<file path="config.mk">
export PLATFORM = asap7
export DESIGN_NAME = apb_pwm_bank
export DESIGN_NICKNAME = d
export VERILOG_FILES = /design/src/rtl/apb_pwm_bank_pkg.sv /design/src/rtl/apb_pwm_bank_channel.sv /design/src/rtl/apb_pwm_bank.sv
export SDC_FILE = /design/constraint.sdc
export NUM_CORES = 1
export LEC_CHECK = 0
export ABC_CLOCK_PERIOD_IN_PS = 600
export CORE_MARGIN = 1
export CORE_UTILIZATION = 25
export CORNER = BC
export DETAILED_ROUTE_END_ITERATION = 7
export DONT_BUFFER_PORTS = 1
export PLACE_DENSITY = 0.5
export SYNTH_ARGS = -nofsm -noshare
export SYNTH_HDL_FRONTEND = slang
export SYNTH_HIERARCHICAL = 1
export SYNTH_MINIMUM_KEEP_SIZE = 0
export SYNTH_SLANG_ARGS = --single-unit
</file>
<file path="constraint.sdc">
# times in ps, capacitances in fF
create_clock -name PCLK -period 600 [get_ports PCLK]
set_input_delay 0 -clock PCLK [delete_from_list [all_inputs] [get_ports PCLK]]
set_output_delay 0 -clock PCLK [all_outputs]
set_load 1 [all_outputs]
</file>
<file path="src/rtl/apb_pwm_bank_pkg.sv">
// Shared register map, CTRL bit positions and APB address decode for the PWM bank.
package apb_pwm_bank_pkg;

  localparam int unsigned APB_AW = 8;
  localparam int unsigned APB_DW = 32;

  localparam logic [7:0] OFF_IRQ_STAT = 8'h00;
  localparam logic [7:0] OFF_GLB_EN   = 8'h04;
  localparam logic [7:0] CH_BASE      = 8'h10;
  localparam logic [7:0] CH_STRIDE    = 8'h10;

  localparam logic [3:0] OFF_PERIOD = 4'h0;
  localparam logic [3:0] OFF_DUTY   = 4'h4;
  localparam logic [3:0] OFF_CTRL   = 4'h8;
  localparam logic [3:0] OFF_CNT    = 4'hC;

  localparam int unsigned CTRL_EN     = 0;
  localparam int unsigned CTRL_INV    = 1;
  localparam int unsigned CTRL_IRQ_EN = 2;
  localparam int unsigned CTRL_W      = 3;

  typedef enum logic [2:0] {
    REG_NONE,
    REG_IRQ_STAT,
    REG_GLB_EN,
    REG_PERIOD,
    REG_DUTY,
    REG_CTRL,
    REG_CNT
  } reg_sel_e;

  typedef struct packed {
    reg_sel_e   sel;
    logic [2:0] ch;
    logic       err;
  } apb_dec_t;

  // Map a byte address to a register; err flags unmapped, missing channels and CNT writes.
  function automatic apb_dec_t apb_decode(input logic [7:0] addr, input logic write,
                                          input int unsigned num_ch);
    apb_dec_t   d;
    logic [7:0] slot;
    d.sel = REG_NONE;
    d.ch  = 3'd0;
    d.err = 1'b1;
    slot  = (addr - CH_BASE) / CH_STRIDE;
    if (addr == OFF_IRQ_STAT) begin
      d.sel = REG_IRQ_STAT;
      d.err = 1'b0;
    end else if (addr == OFF_GLB_EN) begin
      d.sel = REG_GLB_EN;
      d.err = 1'b0;
    end else if ((addr >= CH_BASE) && (32'(slot) < num_ch)) begin
      d.ch  = slot[2:0];
      d.err = 1'b0;
      case (addr[3:0])
        OFF_PERIOD: d.sel = REG_PERIOD;
        OFF_DUTY:   d.sel = REG_DUTY;
        OFF_CTRL:   d.sel = REG_CTRL;
        OFF_CNT: begin
          d.sel = REG_CNT;
          d.err = write;
        end
        default:    d.err = 1'b1;
      endcase
    end
    return d;
  endfunction

endpackage

</file>
<file path="src/rtl/apb_pwm_bank_channel.sv">
// One PWM channel: shadow and active period/duty, counter, comparator and output flop.
module apb_pwm_bank_channel
  import apb_pwm_bank_pkg::*;
#(
  parameter int unsigned CNT_W = 24
) (
  input  logic             PCLK,
  input  logic             PRESET,
  input  logic             active,
  input  logic             invert,
  input  logic             wr_period,
  input  logic             wr_duty,
  input  logic [CNT_W-1:0] wdata,
  output logic [CNT_W-1:0] period,
  output logic [CNT_W-1:0] duty,
  output logic [CNT_W-1:0] cnt,
  output logic             pwm,
  output logic             wrap_c
);

  logic [CNT_W-1:0] act_period;
  logic [CNT_W-1:0] act_duty;

  assign wrap_c = active && (cnt == act_period);

  // Software-visible shadow registers
  always_ff @(posedge PCLK or posedge PRESET) begin
    if (PRESET) begin
      period <= '0;
      duty   <= '0;
    end else begin
      if (wr_period) period <= wdata;
      if (wr_duty)   duty   <= wdata;
    end
  end

  // Counter; active values reload only at the wrap or while disabled, so pulses never glitch
  always_ff @(posedge PCLK or posedge PRESET) begin
    if (PRESET) begin
      cnt        <= '0;
      act_period <= '0;
      act_duty   <= '0;
    end else if (!active || wrap_c) begin
      cnt        <= '0;
      act_period <= period;
      act_duty   <= duty;
    end else begin
      cnt <= cnt + CNT_W'(1);
    end
  end

  // Registered output; idle level is the inverted-inactive level
  always_ff @(posedge PCLK or posedge PRESET) begin
    if (PRESET) pwm <= 1'b0;
    else        pwm <= active ? ((cnt < act_duty) ^ invert) : invert;
  end

endmodule

</file>
<file path="src/rtl/apb_pwm_bank.sv">
// APB3 bank of NUM_CH PWM channels with global enable and combined wrap interrupt.
module apb_pwm_bank
  import apb_pwm_bank_pkg::*;
#(
  parameter int unsigned NUM_CH = 4,
  parameter int unsigned CNT_W  = 24
) (
  input  logic              PCLK,
  input  logic              PRESET,
  input  logic              PSEL,
  input  logic              PENABLE,
  input  logic              PWRITE,
  input  logic [APB_AW-1:0] PADDR,
  input  logic [APB_DW-1:0] PWDATA,
  output logic [APB_DW-1:0] PRDATA,
  output logic              PREADY,
  output logic              PSLVERR,
  output logic [NUM_CH-1:0] PWM_OUT,
  output logic              IRQ
);

  apb_dec_t          dec;
  logic              wr_en;
  logic              rd_setup;
  logic              glb_en;
  logic [NUM_CH-1:0] irq_stat;
  logic [NUM_CH-1:0] irq_stat_nxt;
  logic [NUM_CH-1:0] irq_en_nxt;
  logic [NUM_CH-1:0] w1c;
  logic [NUM_CH-1:0] wrap_c;
  logic [NUM_CH-1:0] wr_period_c;
  logic [NUM_CH-1:0] wr_duty_c;
  logic [APB_DW-1:0] rdata_c;
  logic [CTRL_W-1:0] ctrl     [NUM_CH];
  logic [CTRL_W-1:0] ctrl_nxt [NUM_CH];
  logic [CNT_W-1:0]  sh_period[NUM_CH];
  logic [CNT_W-1:0]  sh_duty  [NUM_CH];
  logic [CNT_W-1:0]  cnt      [NUM_CH];
  logic              unused_pwdata;

  assign dec           = apb_decode(PADDR, PWRITE, NUM_CH);
  assign wr_en         = PSEL && PENABLE && PWRITE && !dec.err;
  assign rd_setup      = PSEL && !PENABLE && !PWRITE;
  assign PREADY        = 1'b1;
  assign unused_pwdata = ^PWDATA;

  // Write strobes, next CTRL/IRQ state and read mux
  always_comb begin
    rdata_c     = '0;
    wr_period_c = '0;
    wr_duty_c   = '0;
    irq_en_nxt  = '0;
    for (int n = 0; n < NUM_CH; n++) begin
      ctrl_nxt[n] = ctrl[n];
      if (dec.ch == 3'(n)) begin
        if (wr_en) begin
          case (dec.sel)
            REG_PERIOD: wr_period_c[n] = 1'b1;
            REG_DUTY:   wr_duty_c[n]   = 1'b1;
            REG_CTRL:   ctrl_nxt[n]    = PWDATA[CTRL_W-1:0];
            default:    ;
          endcase
        end
        case (dec.sel)
          REG_PERIOD: rdata_c = 32'(sh_period[n]);
          REG_DUTY:   rdata_c = 32'(sh_duty[n]);
          REG_CTRL:   rdata_c = 32'(ctrl[n]);
          REG_CNT:    rdata_c = 32'(cnt[n]);
          default:    ;
        endcase
      end
      irq_en_nxt[n] = ctrl_nxt[n][CTRL_IRQ_EN];
    end
    case (dec.sel)
      REG_IRQ_STAT: rdata_c = 32'(irq_stat);
      REG_GLB_EN:   rdata_c = 32'(glb_en);
      default:      ;
    endcase
    w1c          = (wr_en && (dec.sel == REG_IRQ_STAT)) ? PWDATA[NUM_CH-1:0] : '0;
    irq_stat_nxt = (irq_stat & ~w1c) | wrap_c;
  end

  // Control, status and interrupt registers; a wrap set beats a same-cycle W1C
  always_ff @(posedge PCLK or posedge PRESET) begin
    if (PRESET) begin
      glb_en   <= 1'b0;
      irq_stat <= '0;
      IRQ      <= 1'b0;
      for (int n = 0; n < NUM_CH; n++) ctrl[n] <= '0;
    end else begin
      if (wr_en && (dec.sel == REG_GLB_EN)) glb_en <= PWDATA[0];
      irq_stat <= irq_stat_nxt;
      IRQ      <= |(irq_stat_nxt & irq_en_nxt);
      for (int n = 0; n < NUM_CH; n++) ctrl[n] <= ctrl_nxt[n];
    end
  end

  // Read data captured in setup, error flag raised for the access phase only
  always_ff @(posedge PCLK or posedge PRESET) begin
    if (PRESET) begin
      PRDATA  <= '0;
      PSLVERR <= 1'b0;
    end else begin
      if (rd_setup) PRDATA <= dec.err ? '0 : rdata_c;
      PSLVERR <= PSEL && !PENABLE && dec.err;
    end
  end

  // Channel instances
  for (genvar n = 0; n < NUM_CH; n++) begin : g_ch
    apb_pwm_bank_channel #(.CNT_W(CNT_W)) u_ch (
      .PCLK      (PCLK),
      .PRESET    (PRESET),
      .active    (ctrl[n][CTRL_EN] & glb_en),
      .invert    (ctrl[n][CTRL_INV]),
      .wr_period (wr_period_c[n]),
      .wr_duty   (wr_duty_c[n]),
      .wdata     (PWDATA[CNT_W-1:0]),
      .period    (sh_period[n]),
      .duty      (sh_duty[n]),
      .cnt       (cnt[n]),
      .pwm       (PWM_OUT[n]),
      .wrap_c    (wrap_c[n])
    );
  end

endmodule

</file>
* Word level (Yosys, flattened, before mapping)
Cells that the tools add are included.
** Operators by class
- $add $sub $neg :: 5
- $lt $le $gt $ge :: 6
- Eq/ne operators :: 17
- Mux-type cells :: 52
- Bitwise gates (word level) :: 12
- Reduce and logical (&&, ||, !) cells :: 33
** Operator list (number)
- $pmux W32 S4 :: 3
- $mux W32 :: 4
- $mux W24 :: 5
- $add A24 B1 Y24 const B :: 4
- $eq A24 B24 Y1 :: 4
- $lt A24 B24 Y1 :: 4
- $pmux W24 S4 :: 1
- $pmux W32 S2 :: 1
- $mux W3 :: 16
- $mux W1 :: 18
- $logic_and A1 B1 Y1 :: 13
- $eq A3 B2 Y1 const B :: 4
- $pmux W3 S4 :: 1
- $reduce_and A3 Y1 :: 4
- $eq A3 B3 Y1 const B :: 3
- $and A4 B4 Y4 :: 2
- $eq A4 B4 Y1 const B :: 2
- $eq A8 B3 Y1 const B :: 1
- $ge A8 B5 Y1 const B :: 1
- $logic_not A8 Y1 :: 1
- $sub A8 B5 Y8 const B :: 1
- $logic_not A1 Y1 :: 7
- $mux W7 :: 1
- $eq A3 B1 Y1 const B :: 2
- 13 further kinds :: 22
** Word-level totals
- Flip-flop bits (word level) :: 535

* Depth between registers and ports, before layout
Gate-level depths: netlist (run 1).
- Depth in word-level cells :: 17
- Gate-level depth with buffers :: 10
- Mapped depth without buffers :: 8

* Modules after synthesis
The synthesis (run 1) kept the hierarchy.
** By module, submodules not included
- apb_pwm_bank_channel :: times used 4, cells an instance 622, area each 91.664 µm², sequential area each 45.869 µm²
- apb_pwm_bank :: times used 1, cells an instance 542, area each 66.922 µm², sequential area each 16.300 µm²

* Least setup slack after synthesis (run 1)
No wires, ideal clock.
- Kind :: reg2reg
- Start :: register g_ch[0].u_ch.cnt[4]
- End :: register g_ch[0].u_ch.cnt[23]
- Library setup time :: 14.6 ps
- Arrival :: 263.9 ps
- Data required time :: 585.4 ps
- Setup slack :: 321.5 ps
- Cell stages (with the launch flop) :: 8
- Path buffers :: 0
- Clock period less this slack :: 278.5 ps
- Cells stage by stage :: DFFASRHQNx1 OR5x1 OR5x1 OR3x2 OR4x1 OR3x1 XNOR2x1 AND2x4
** Between the ends
- Word-level cells in the longest chain between the ends :: 4
** Ends and longest elaborated chain
- start, declared :: line apb_pwm_bank_channel.sv:16 : output logic [CNT_W-1:0] cnt,
- start signal, assigned :: line apb_pwm_bank_channel.sv:48 : cnt <= cnt + CNT_W'(1);
- branches (longest 3 deep; another with $add A24 B1 Y24)
- $mux W24 * :: line apb_pwm_bank_channel.sv:43 : end else if (!active || wrap_c) begin
Mark *: on every way between the ends.
A chain may end at the register's enable or synchronous reset.

* Worst setup path after layout (run 1)
- Start :: register glb_en
- End :: register g_ch[3].u_ch.act_period[10]
** Between the ends
- Word-level cells in the longest chain between the ends :: 3
** Ends and longest elaborated chain
- start, declared :: line apb_pwm_bank.sv:25 : logic glb_en;
- start signal, assigned :: line apb_pwm_bank.sv:91 : if (wr_en && (dec.sel == REG_GLB_EN)) glb_en <= PWDATA[0];
- $and A1 B1 Y1 :: line apb_pwm_bank.sv:114 : .active (ctrl[n][CTRL_EN] & glb_en),
- $logic_and A1 B1 Y1 :: line apb_pwm_bank_channel.sv:24 : assign wrap_c = active && (cnt == act_period);
- net wrap_c[3] :: line apb_pwm_bank.sv:30 : logic [NUM_CH-1:0] wrap_c;
- $logic_or A1 B1 Y1 :: line apb_pwm_bank_channel.sv:43
- end signal, assigned :: line apb_pwm_bank_channel.sv:45 : act_period <= period;
- end, declared :: line apb_pwm_bank_channel.sv:21 : logic [CNT_W-1:0] act_period;
The timed path passes the listed nets, and every way through them passes these cells.

==> impl_metrics.csv, run 1 <==
group,metric,value,unit
flow_run,cap_violations,0,
detailed_routing,postRouteAntennaNets,0,
place,dpl.cell_count,3787,
synth,syn_area_per_cell,0.143,um^2
critical_path,cp-endpoint,"g_ch[3].u_ch/act_period[10]",
place,io_buffers,0,
synth,yosys_warnings,36,
clock_tree,clkTransAtPathRegs,15,ps
die,rows,153,
clock_tree,cts.sinks,527,
cells_and_area,antenna_cells,0,
timing,final.setup.tns,0,ps
place,dp_hpwl,8.96,mm
synth,ys.flop_type,"DFFASRHQNx1",
timing,hold_violations,0,
timing,drv_slew,0,
critical_path,critPathMaxFanout,42,
timing,timing.fmax,2720,MHz
clock_tree,postCtsSetupBuffers,0,
timing,hold_ws,3.64,ps
detailed_routing,via_count,32000,
timing,finalSetupViolations,0,
synth,yosys-top-cells-area,"DFFASRHQNx1 46%, OA21x2 6.8%, NAND2x1 6.1%",
critical_path,cp.required,660,ps
clock_tree,cts_tree,"built",
die,die_w,43.6,um
detailed_routing,drt_first_pass_iters,7,
detailed_routing,drt_iter0_markers,745,
global_route,grt_usage,8.04,%
timing,fin_crit_sh,61.3,%
detailed_routing,drc_errors,0,
critical_path,rr_endpoint,"g_ch[3].u_ch/act_period[10]",
run_status,status,"completed",
synth,synthTopCellsByCount,"527 x DFFASRHQNx1, 491 x INVx1, 301 x NAND2x1",
critical_path,r2r_slack,232,ps
clock_tree,clk_latency,82,ps
synth,ys_seq_area_share,46.1,%
synth,netlist_area,434,um^2
place,place_ws,241,ps
synth,synth_top_cell_by_area,"DFFASRHQNx1",
synth,synth_top_area_share,46.1,%
global_route,overflow,0,
timing,setup_ws,232,ps
cells_and_area,layout.nets,3780,
pwr,ir_worst_vdd,0.00272,V
detailed_routing,wire_per_inst,3.20,um
synth,yosysMostFrequentCell,"DFFASRHQNx1",
critical_path,critical_path.startpoint,"glb_en",
clock_tree,cts_buffers,29,
detailed_routing,drt-vias-per-instance,7.72,
timing,period_needed,368,ps
cells_and_area,multi_input_area,199,um^2
clock_tree,root_buffer,"BUFx8",
die,core-area,0.00172,mm^2
pwr,p_total,3.51,mW
critical_path,end_kind,"flop",
pwr,leakagePower,260,nW
cells_and_area,regArea,200,um^2
clock_tree,clockBufferDepth,3,
hold_path,worst_hold_path_type,"in2reg",
place,place.gp.congestion,0.573,
timing,slew_headroom,13.4,%
detailed_routing,totalWireLength,13.2,mm
synth,ys_types,45,
die,die_h,43.6,um
critical_path,regToRegStartpoint,"glb_en",
global_route,grt_pass1_wl,18.5,mm
cells_and_area,area_delta_synth_final,13.1,%
cells_and_area,drive_gt1_share,31.4,%
global_route,grt_start_max_net_pins,82,
timing,rsz0062_at_grt,"false",
timing,skew,11.2,ps
synth,synth-seq-cells,527,
clock_tree,cts_resized,0,
critical_path,critPathArrivalTime,428,ps
critical_path,critPathKind,"reg2reg",
cells_and_area,fin_cells,4138,
cells_and_area,fillers,7946,
timing,tightest_slew,277,ps
die,num_io_pins,84,
critical_path,cp-start-kind,"flop",
synth,async_reset_ff_share,100,%
pwr,power.density,7150,mW/mm^2
die,dieArea,0.00190,mm^2
synth,netlist_instances,3030,
clock_tree,htree_num_levels,1,
global_route,grt_pass1_vias,27300,
critical_path,rr_worst_depth,8,
die,start_util,25.2,%
final cells by class:
type                       count  area share [%]
clock inverter                13           0.226
tie                          536            4.78
tap                          383            2.28
sequential                   527            40.7
inverter                     491            4.40
timing repair buffer         319            4.81
multi-input combinational   1831            40.6
clock buffer                  38            2.13
logic make-up after synthesis:
group           Yosys count  share of synthesized area [%]
compound gates          855                           23.2
xor+xnor                132                           4.90
buf+inv                 666                           7.96
simple gates            832                           17.5
flops                   527                           46.1
other cells               6                         0.0605
fa+ha+maj                12                          0.363
through the flow:
stage	util (%)	area, um^2
2_1_floorplan	-	457
3_3_place_gp	26.6	457
5_1_grt	28.6	490
6_report	28.6	490
4_1_cts	28.5	490
3_5_place_dp	26.6	457
repair_timing:
action | in CTS | in global routing
endpoints found under the setup margin | 0 | 0
hold endpoints to repair | 536 | 5
hold buffers | 299 | 1
where the power goes:
| part | switching (mW) | internal [mW] |
|---|---|---|
| Combinational | 0.458 | 0.542 |
| Clock | 0.504 | 0.508 |
| Sequential | 0.274 | 1.22 |
metal layers:
layer / wire length (um) / track usage, %
M2: 5240 / 19.4
M3: 6540 / 16.7
M4: 1140 / 1.83
M7: 0 / 0
M5: 312 / 1.19
M6: 0 / 0
worst min-delay path by stage:
stage | endpoint | start | cells after the start
2_1_floorplan | ctrl[3] | PWDATA[0] | 1
3_5_place_dp | ctrl[4] | PWDATA[1] | 1
6_report | g_ch[1].u_ch/duty[23] | PWDATA[23] | 7
3_3_place_gp | ctrl[4] | PWDATA[1] | 1
5_1_grt | g_ch[1].u_ch/duty[15] | PWDATA[15] | 8
4_1_cts | g_ch[0].u_ch/duty[9] | PWDATA[9] | 8
layout by cell type, fill, tap and decap left out, types with 46 or more instances in the layout:
master,count
AND3x1,95
DFFASRHQNx1,527
AO21x1,83
TIEHIx1,528
BUFx2,302
INVx1,487
NAND2x1,301
AO32x1,75
XNOR2x2,124
NOR2x1,59
AND2x2,201
AOI21x1,152
OA211x2,46
OA21x2,287
registers in the layout, summed over array words and instances (netlist names), 4 cells and up:
register / flops
g_ch.u_ch/duty: 96
g_ch.u_ch/act_period: 96
g_ch.u_ch/cnt: 96
g_ch.u_ch/act_duty: 96
irq_stat: 4
ctrl: 12
g_ch.u_ch/pwm: 4
PRDATA: 24
g_ch.u_ch/period: 96
critical path: stages (launching register included):
cell and delay, ps:
DFFASRHQNx1 71, NOR2x1 27, OA21x2 20, AND4x1 24
AND5x1 32, AND3x1 34, NOR2x2 63, BUFx3 50
AOI21x1 13
No activity file was read; power rests on OpenSTA's default activity.
==> inputs of run 2 (changes only) <==
ABC_CLOCK_PERIOD_IN_PS = 310   (was 600)
PLACE_DENSITY = 0.51   (was 0.5)
clock period = 310 ps   (was 600 ps; I/O delays follow)
==> run 2 against run 1 <==
  * Fmax grew 27%
  * Highest routed layer unchanged
  * Largest cell class unchanged
  * Critical path depth shrank 1
  * Total power up 100%
==> impl_metrics.csv, run 2 (synthesized netlist as in run 1, its figures left out) <==
group,metric,value,unit
global_route,grt_start_max_net_pins,80,
detailed_routing,routed.top_layer,"M5",
cells_and_area,area_delta_synth_final,15.7,%
timing,finalSetupViolations,0,
clock_tree,clk_latency,83,ps
timing,period_needed,290,ps
critical_path,cpLargestDelayFamily,"simple AND/OR/NAND/NOR gates",
timing,skew,10.3,ps
detailed_routing,drt-vias-per-instance,7.63,
cells_and_area,fillers,7904,
cells_and_area,drive_gt1_share,33.0,%
die,rows,153,
critical_path,cp.required,377,ps
hold_path,worst_hold_path_type,"in2async",
die,die_h,43.6,um
clock_tree,htree_num_levels,1,
timing,drv_slew,0,
die,dieArea,0.00190,mm^2
cells_and_area,fin_cells,4226,
detailed_routing,totalWireLength,13.2,mm
timing,tightest_slew,251,ps
detailed_routing,via_count,32200,
timing,timing.fmax,3450,MHz
place,dpl.cell_count,3875,
timing,setup_ws,20.3,ps
global_route,grt_usage,8.07,%
cells_and_area,final_cell_mix,"528 x TIEHIx1, 527 x DFFASRHQNx1, 487 x INVx1, 301 x NAND2x1, 299 x BUFx2",
detailed_routing,wire_per_inst,3.13,um
die,die_w,43.6,um
pwr,p_total,7.04,mW
critical_path,critPathMaxFanout,7,
flow_run,cap_violations,0,
timing,slew_headroom,21.7,%
detailed_routing,postRouteAntennaNets,0,
clock_tree,clockBufferDepth,3,
critical_path,rr_worst_depth,7,
timing,rsz0062_at_grt,"false",
detailed_routing,drt_iter0_markers,772,
clock_tree,cts.sinks,527,
critical_path,cp-start-kind,"flop",
cells_and_area,final_common_cell,"TIEHIx1",
timing,final.setup.tns,0,ps
cells_and_area,antenna_cells,0,
critical_path,path_cells,"OR5x1 > OR5x1 > OR3x2 > OR4x1 > OR3x1 > XNOR2x1 > AND2x4",
place,place.gp.congestion,0.577,
global_route,overflow,0,
pwr,leakagePower,274,nW
run_status,status,"completed",
clock_tree,cts_tree,"built",
pwr,power.density,14000,mW/mm^2
die,start_util,25.2,%
timing,hold_ws,1.41,ps
place,place_ws,27.7,ps
timing,hold_violations,0,
critical_path,end_kind,"flop",
detailed_routing,wl_m2,5.36,mm
detailed_routing,drc_errors,0,
critical_path,worst_path_max_delay_cell,"OR5x1",
clock_tree,cts_buffers,30,
cells_and_area,layout.nets,3866,
critical_path,crit_cells,7,
clock_tree,clkTransAtPathRegs,17,ps
pwr,ir_worst_vdd,0.00570,V
place,io_buffers,0,
critical_path,critPathKind,"reg2reg",
critical_path,critPathArrivalTime,356,ps
detailed_routing,drt_first_pass_iters,4,
detailed_routing,wl_m3,6.49,mm
global_route,grt_pass1_vias,27600,
detailed_routing,dr_wl_m4,1.13,mm
timing,fin_crit_sh,93.5,%
die,core-area,0.00172,mm^2
clock_tree,root_buffer,"BUFx8",
place,dp_hpwl,9.48,mm
global_route,grt_pass1_wl,18.6,mm
critical_path,slowest_delay,51,ps
critical_path,crit_path_frequent_cell,"OR5x1",
clock_tree,cts_resized,0,
critical_path,cp_num_buf_inv,0,
die,num_io_pins,84,
-- run 2: final timing paths --
path / to / startpoint / slack (ps)
setup reg to reg: g_ch[0].u_ch/cnt[23] / g_ch[0].u_ch/cnt[2] / 20
hold reg to reg: g_ch[2].u_ch/act_duty[1] / g_ch[2].u_ch/duty[1] / 40
min in group PCLK: g_ch[1].u_ch/duty[12] / PWDATA[12] / 7
max in group asynchronous: g_ch[3].u_ch/period[22] / PRESET / 154
hold / removal: g_ch[3].u_ch/duty[11] / PRESET / 1
setup / recovery: g_ch[0].u_ch/cnt[23] / g_ch[0].u_ch/cnt[2] / 20
-- run 2: area by class of cell --
type | count | area (um^2) | share of cell area [%]
clock buffers | 48 | 12.7 | 2.53
flip-flops and latches | 527 | 200 | 39.8
well taps | 383 | 11.2 | 2.23
multi-input cells | 1831 | 199 | 39.7
clock inverters | 6 | 1.22 | 0.244
repair buffers | 404 | 32.6 | 6.51
inverters | 491 | 21.6 | 4.30
tie cells | 536 | 23.4 | 4.67
-- run 2: worst min-delay path, cell delays in order --
cell	delay, ps
BUFx2	10
BUFx2	12
BUFx2	12
BUFx2	13
BUFx2	24
INVx3	33
-- run 2: repair_timing --
item | CTS | global route
hold buffers | 297 | 0
setup buffers | 0 | 0
hold endpoints to repair | 680 | 0
-- run 2: power breakdown --
| part | total [mW] | switching [mW] | internal (mW) |
|---|---|---|---|
| Combinational | 2.04 | 0.944 | 1.09 |
| Clock | 2.15 | 0.984 | 1.17 |
| Sequential | 2.85 | 0.487 | 2.36 |
-- run 2: routing by layer --
layer | global-route usage [%] | up-vias
M7 | 0 | -
M6 | 0 | 0
M5 | 1.02 | 0
M4 | 1.88 | 125
M3 | 16.5 | 1689
M2 | 19.8 | 19200
M1 | - | 11200
-- run 2: stage by stage --
step | utilization, % | area (um^2)
after floorplan | - | 457
after global placement | 27.1 | 466
after detailed placement | 27.1 | 466
after CTS | 29.2 | 502
after global routing | 29.2 | 502
final | 29.2 | 502
==> inputs of run 3 (changes only) <==
CELL_PAD_IN_SITES_DETAIL_PLACEMENT = 0   (was unset)
CELL_PAD_IN_SITES_GLOBAL_PLACEMENT = 2   (was unset)
PLACE_DENSITY = 0.63   (was 0.51)
==> run 3 against run 2 <==
  * Non-clock buffer count increased by 29
  * Count of clock-buffer cells in the layout decreased by 14
  * Sequential cell count is the same
  * Worst setup slack improved by 0.92 ps
  * Register-to-register slack about the same
  * Critical path depth stayed put
  * Routed wire length increased by 3.2%
  * Die area unchanged
  * Critical endpoint is now g_ch[2].u_ch/cnt[23]
==> impl_metrics.csv, run 3 (synthesized netlist as in run 1, its figures left out) <==
group,metric,value,unit
run_status,status,"completed",
timing,rsz0062_at_grt,"false",
cells_and_area,regArea,200,um^2
clock_tree,cts_tree,"built",
timing,skew,11.2,ps
critical_path,regToRegStartpoint,"g_ch[2].u_ch/cnt[3]",
critical_path,cp-start-kind,"flop",
critical_path,critPathArrivalTime,357,ps
clock_tree,htree_num_levels,1,
clock_tree,root_buffer,"BUFx8",
clock_tree,clockBufferDepth,3,
place,io_buffers,0,
hold_path,min_from,"PWDATA[20]",
die,start_util,25.2,%
pwr,ir_worst_vdd,0.00525,V
cells_and_area,antenna_cells,0,
timing,setup_ws,21.2,ps
cells_and_area,final_common_cell,"TIEHIx1",
pwr,p_total,6.82,mW
clock_tree,clkTransAtPathRegs,16,ps
hold_path,min_path_cells,8,
detailed_routing,drt_first_pass_iters,4,
pwr,leakagePower,274,nW
critical_path,cp.required,378,ps
detailed_routing,totalWireLength,13.7,mm
global_route,grt_usage,8.36,%
cells_and_area,fin_util,29.2,%
die,core-area,0.00172,mm^2
clock_tree,cts_buffers,29,
cells_and_area,layout.nets,3894,
cells_and_area,area_delta_synth_final,15.8,%
timing,fin_crit_sh,93.2,%
detailed_routing,drt_iter0_markers,750,
die,die_w,43.6,um
timing,timing.fmax,3460,MHz
global_route,grt_start_max_net_pins,72,
critical_path,critPathMaxFanout,7,
timing,hold_violations,0,
place,dp_hpwl,9.86,mm
global_route,grt_pass1_vias,27400,
place,place.gp.congestion,0.573,
timing,drv_slew,0,
clock_tree,postCtsSetupBuffers,0,
critical_path,end_kind,"flop",
timing,final.setup.tns,0,ps
timing,finalSetupViolations,0,
critical_path,critPathKind,"reg2reg",
place,place_ws,26.0,ps
clock_tree,cts.sinks,527,
cells_and_area,fillers,8106,
hold_path,worst_hold_path_type,"in2reg",
critical_path,rr_worst_depth,7,
die,rows,153,
cells_and_area,final_cell_mix,"528 x TIEHIx1, 527 x DFFASRHQNx1, 487 x INVx1, 327 x BUFx2, 301 x NAND2x1",
global_route,overflow,0,
cells_and_area,drive_gt1_share,33.5,%
critical_path,critical_path.startpoint,"g_ch[2].u_ch/cnt[3]",
pwr,power.density,13600,mW/mm^2
die,dieArea,0.00190,mm^2
timing,period_needed,289,ps
die,die_h,43.6,um
detailed_routing,postRouteAntennaNets,0,
detailed_routing,wire_per_inst,3.21,um
clock_tree,clk_latency,85,ps
timing,tightest_slew,284,ps
detailed_routing,drt-vias-per-instance,7.59,
timing,slew_headroom,11.4,%
cells_and_area,multi_input_area,199,um^2
detailed_routing,via_count,32300,
flow_run,cap_violations,0,
detailed_routing,drc_errors,0,
global_route,grt_pass1_wl,19.0,mm
die,num_io_pins,84,
## run 3: cell count changes in the layout (fill, tap and decap cells not counted), sizes merged
| cell | change |
|---|---|
| BUF | +15 |
| INV | +15 |
| CKINVDC | -1 |
## run 3: final cells by class
type | count | area share [%]
clock buffers | 34 | 1.90
clock inverters | 20 | 0.456
inverters | 491 | 4.30
multi-input cells | 1831 | 39.7
flip-flops and latches | 527 | 39.8
well taps | 383 | 2.23
tie cells | 536 | 4.67
repair buffers | 433 | 6.94
## run 3: per-layer routing
metal | routed length [um] | vias to the layer above | share of wire (%) | track usage [%]
M7 | 1 | - | 0.0073 | 0
M2 | 5900 | 19500 | 43 | 21.3
M5 | 261 | 2 | 1.9 | 1.08
M6 | 0 | 2 | 0 | 0
M4 | 1010 | 134 | 7.4 | 1.86
M3 | 6490 | 1438 | 48 | 16.6
M1 | - | 11300 | - | -
## run 3: report_power, final
part	leakage (nW)	total [mW]	internal, mW	switching (mW)
logic	208	2.04	1.09	0.947
registers	54.9	2.85	2.36	0.491
clock network	10.9	1.93	0.919	1.01
## run 3: critical path, cell delays in order, from the launching register on
cell and delay, ps:
DFFASRHQNx1 54, OR5x1 48, OR5x1 42, OR3x2 35
OR4x1 38, OR3x1 29, XNOR2x1 12, AND2x4 16
## run 3: final timing paths
check | endpoint | slack [ps]
min in group asynchronous | g_ch[3].u_ch/duty[4] | 15
min | g_ch[0].u_ch/duty[20] | 9
max | g_ch[2].u_ch/cnt[23] | 21
max in group asynchronous | g_ch[0].u_ch/cnt[0] | 174
max reg2reg | g_ch[2].u_ch/cnt[23] | 21
min reg2reg | g_ch[2].u_ch/act_period[12] | 40
## run 3: timing repair
action | in CTS | in global routing
gates resized for setup | 0 | 0
endpoints found under the hold margin | 708 | 2
hold buffers | 324 | 1
setup endpoints to repair | 0 | 0
## run 3: per-stage QoR
step           hold slack (ps)  instances  area, um^2
3_3_place_gp              9.94       3876         466
6_report                  8.50       4255         502
3_5_place_dp              10.0       3876         466
4_1_cts                  0.103       4254         502
2_1_floorplan             4.88       3560         457
5_1_grt                   3.72       4255         502
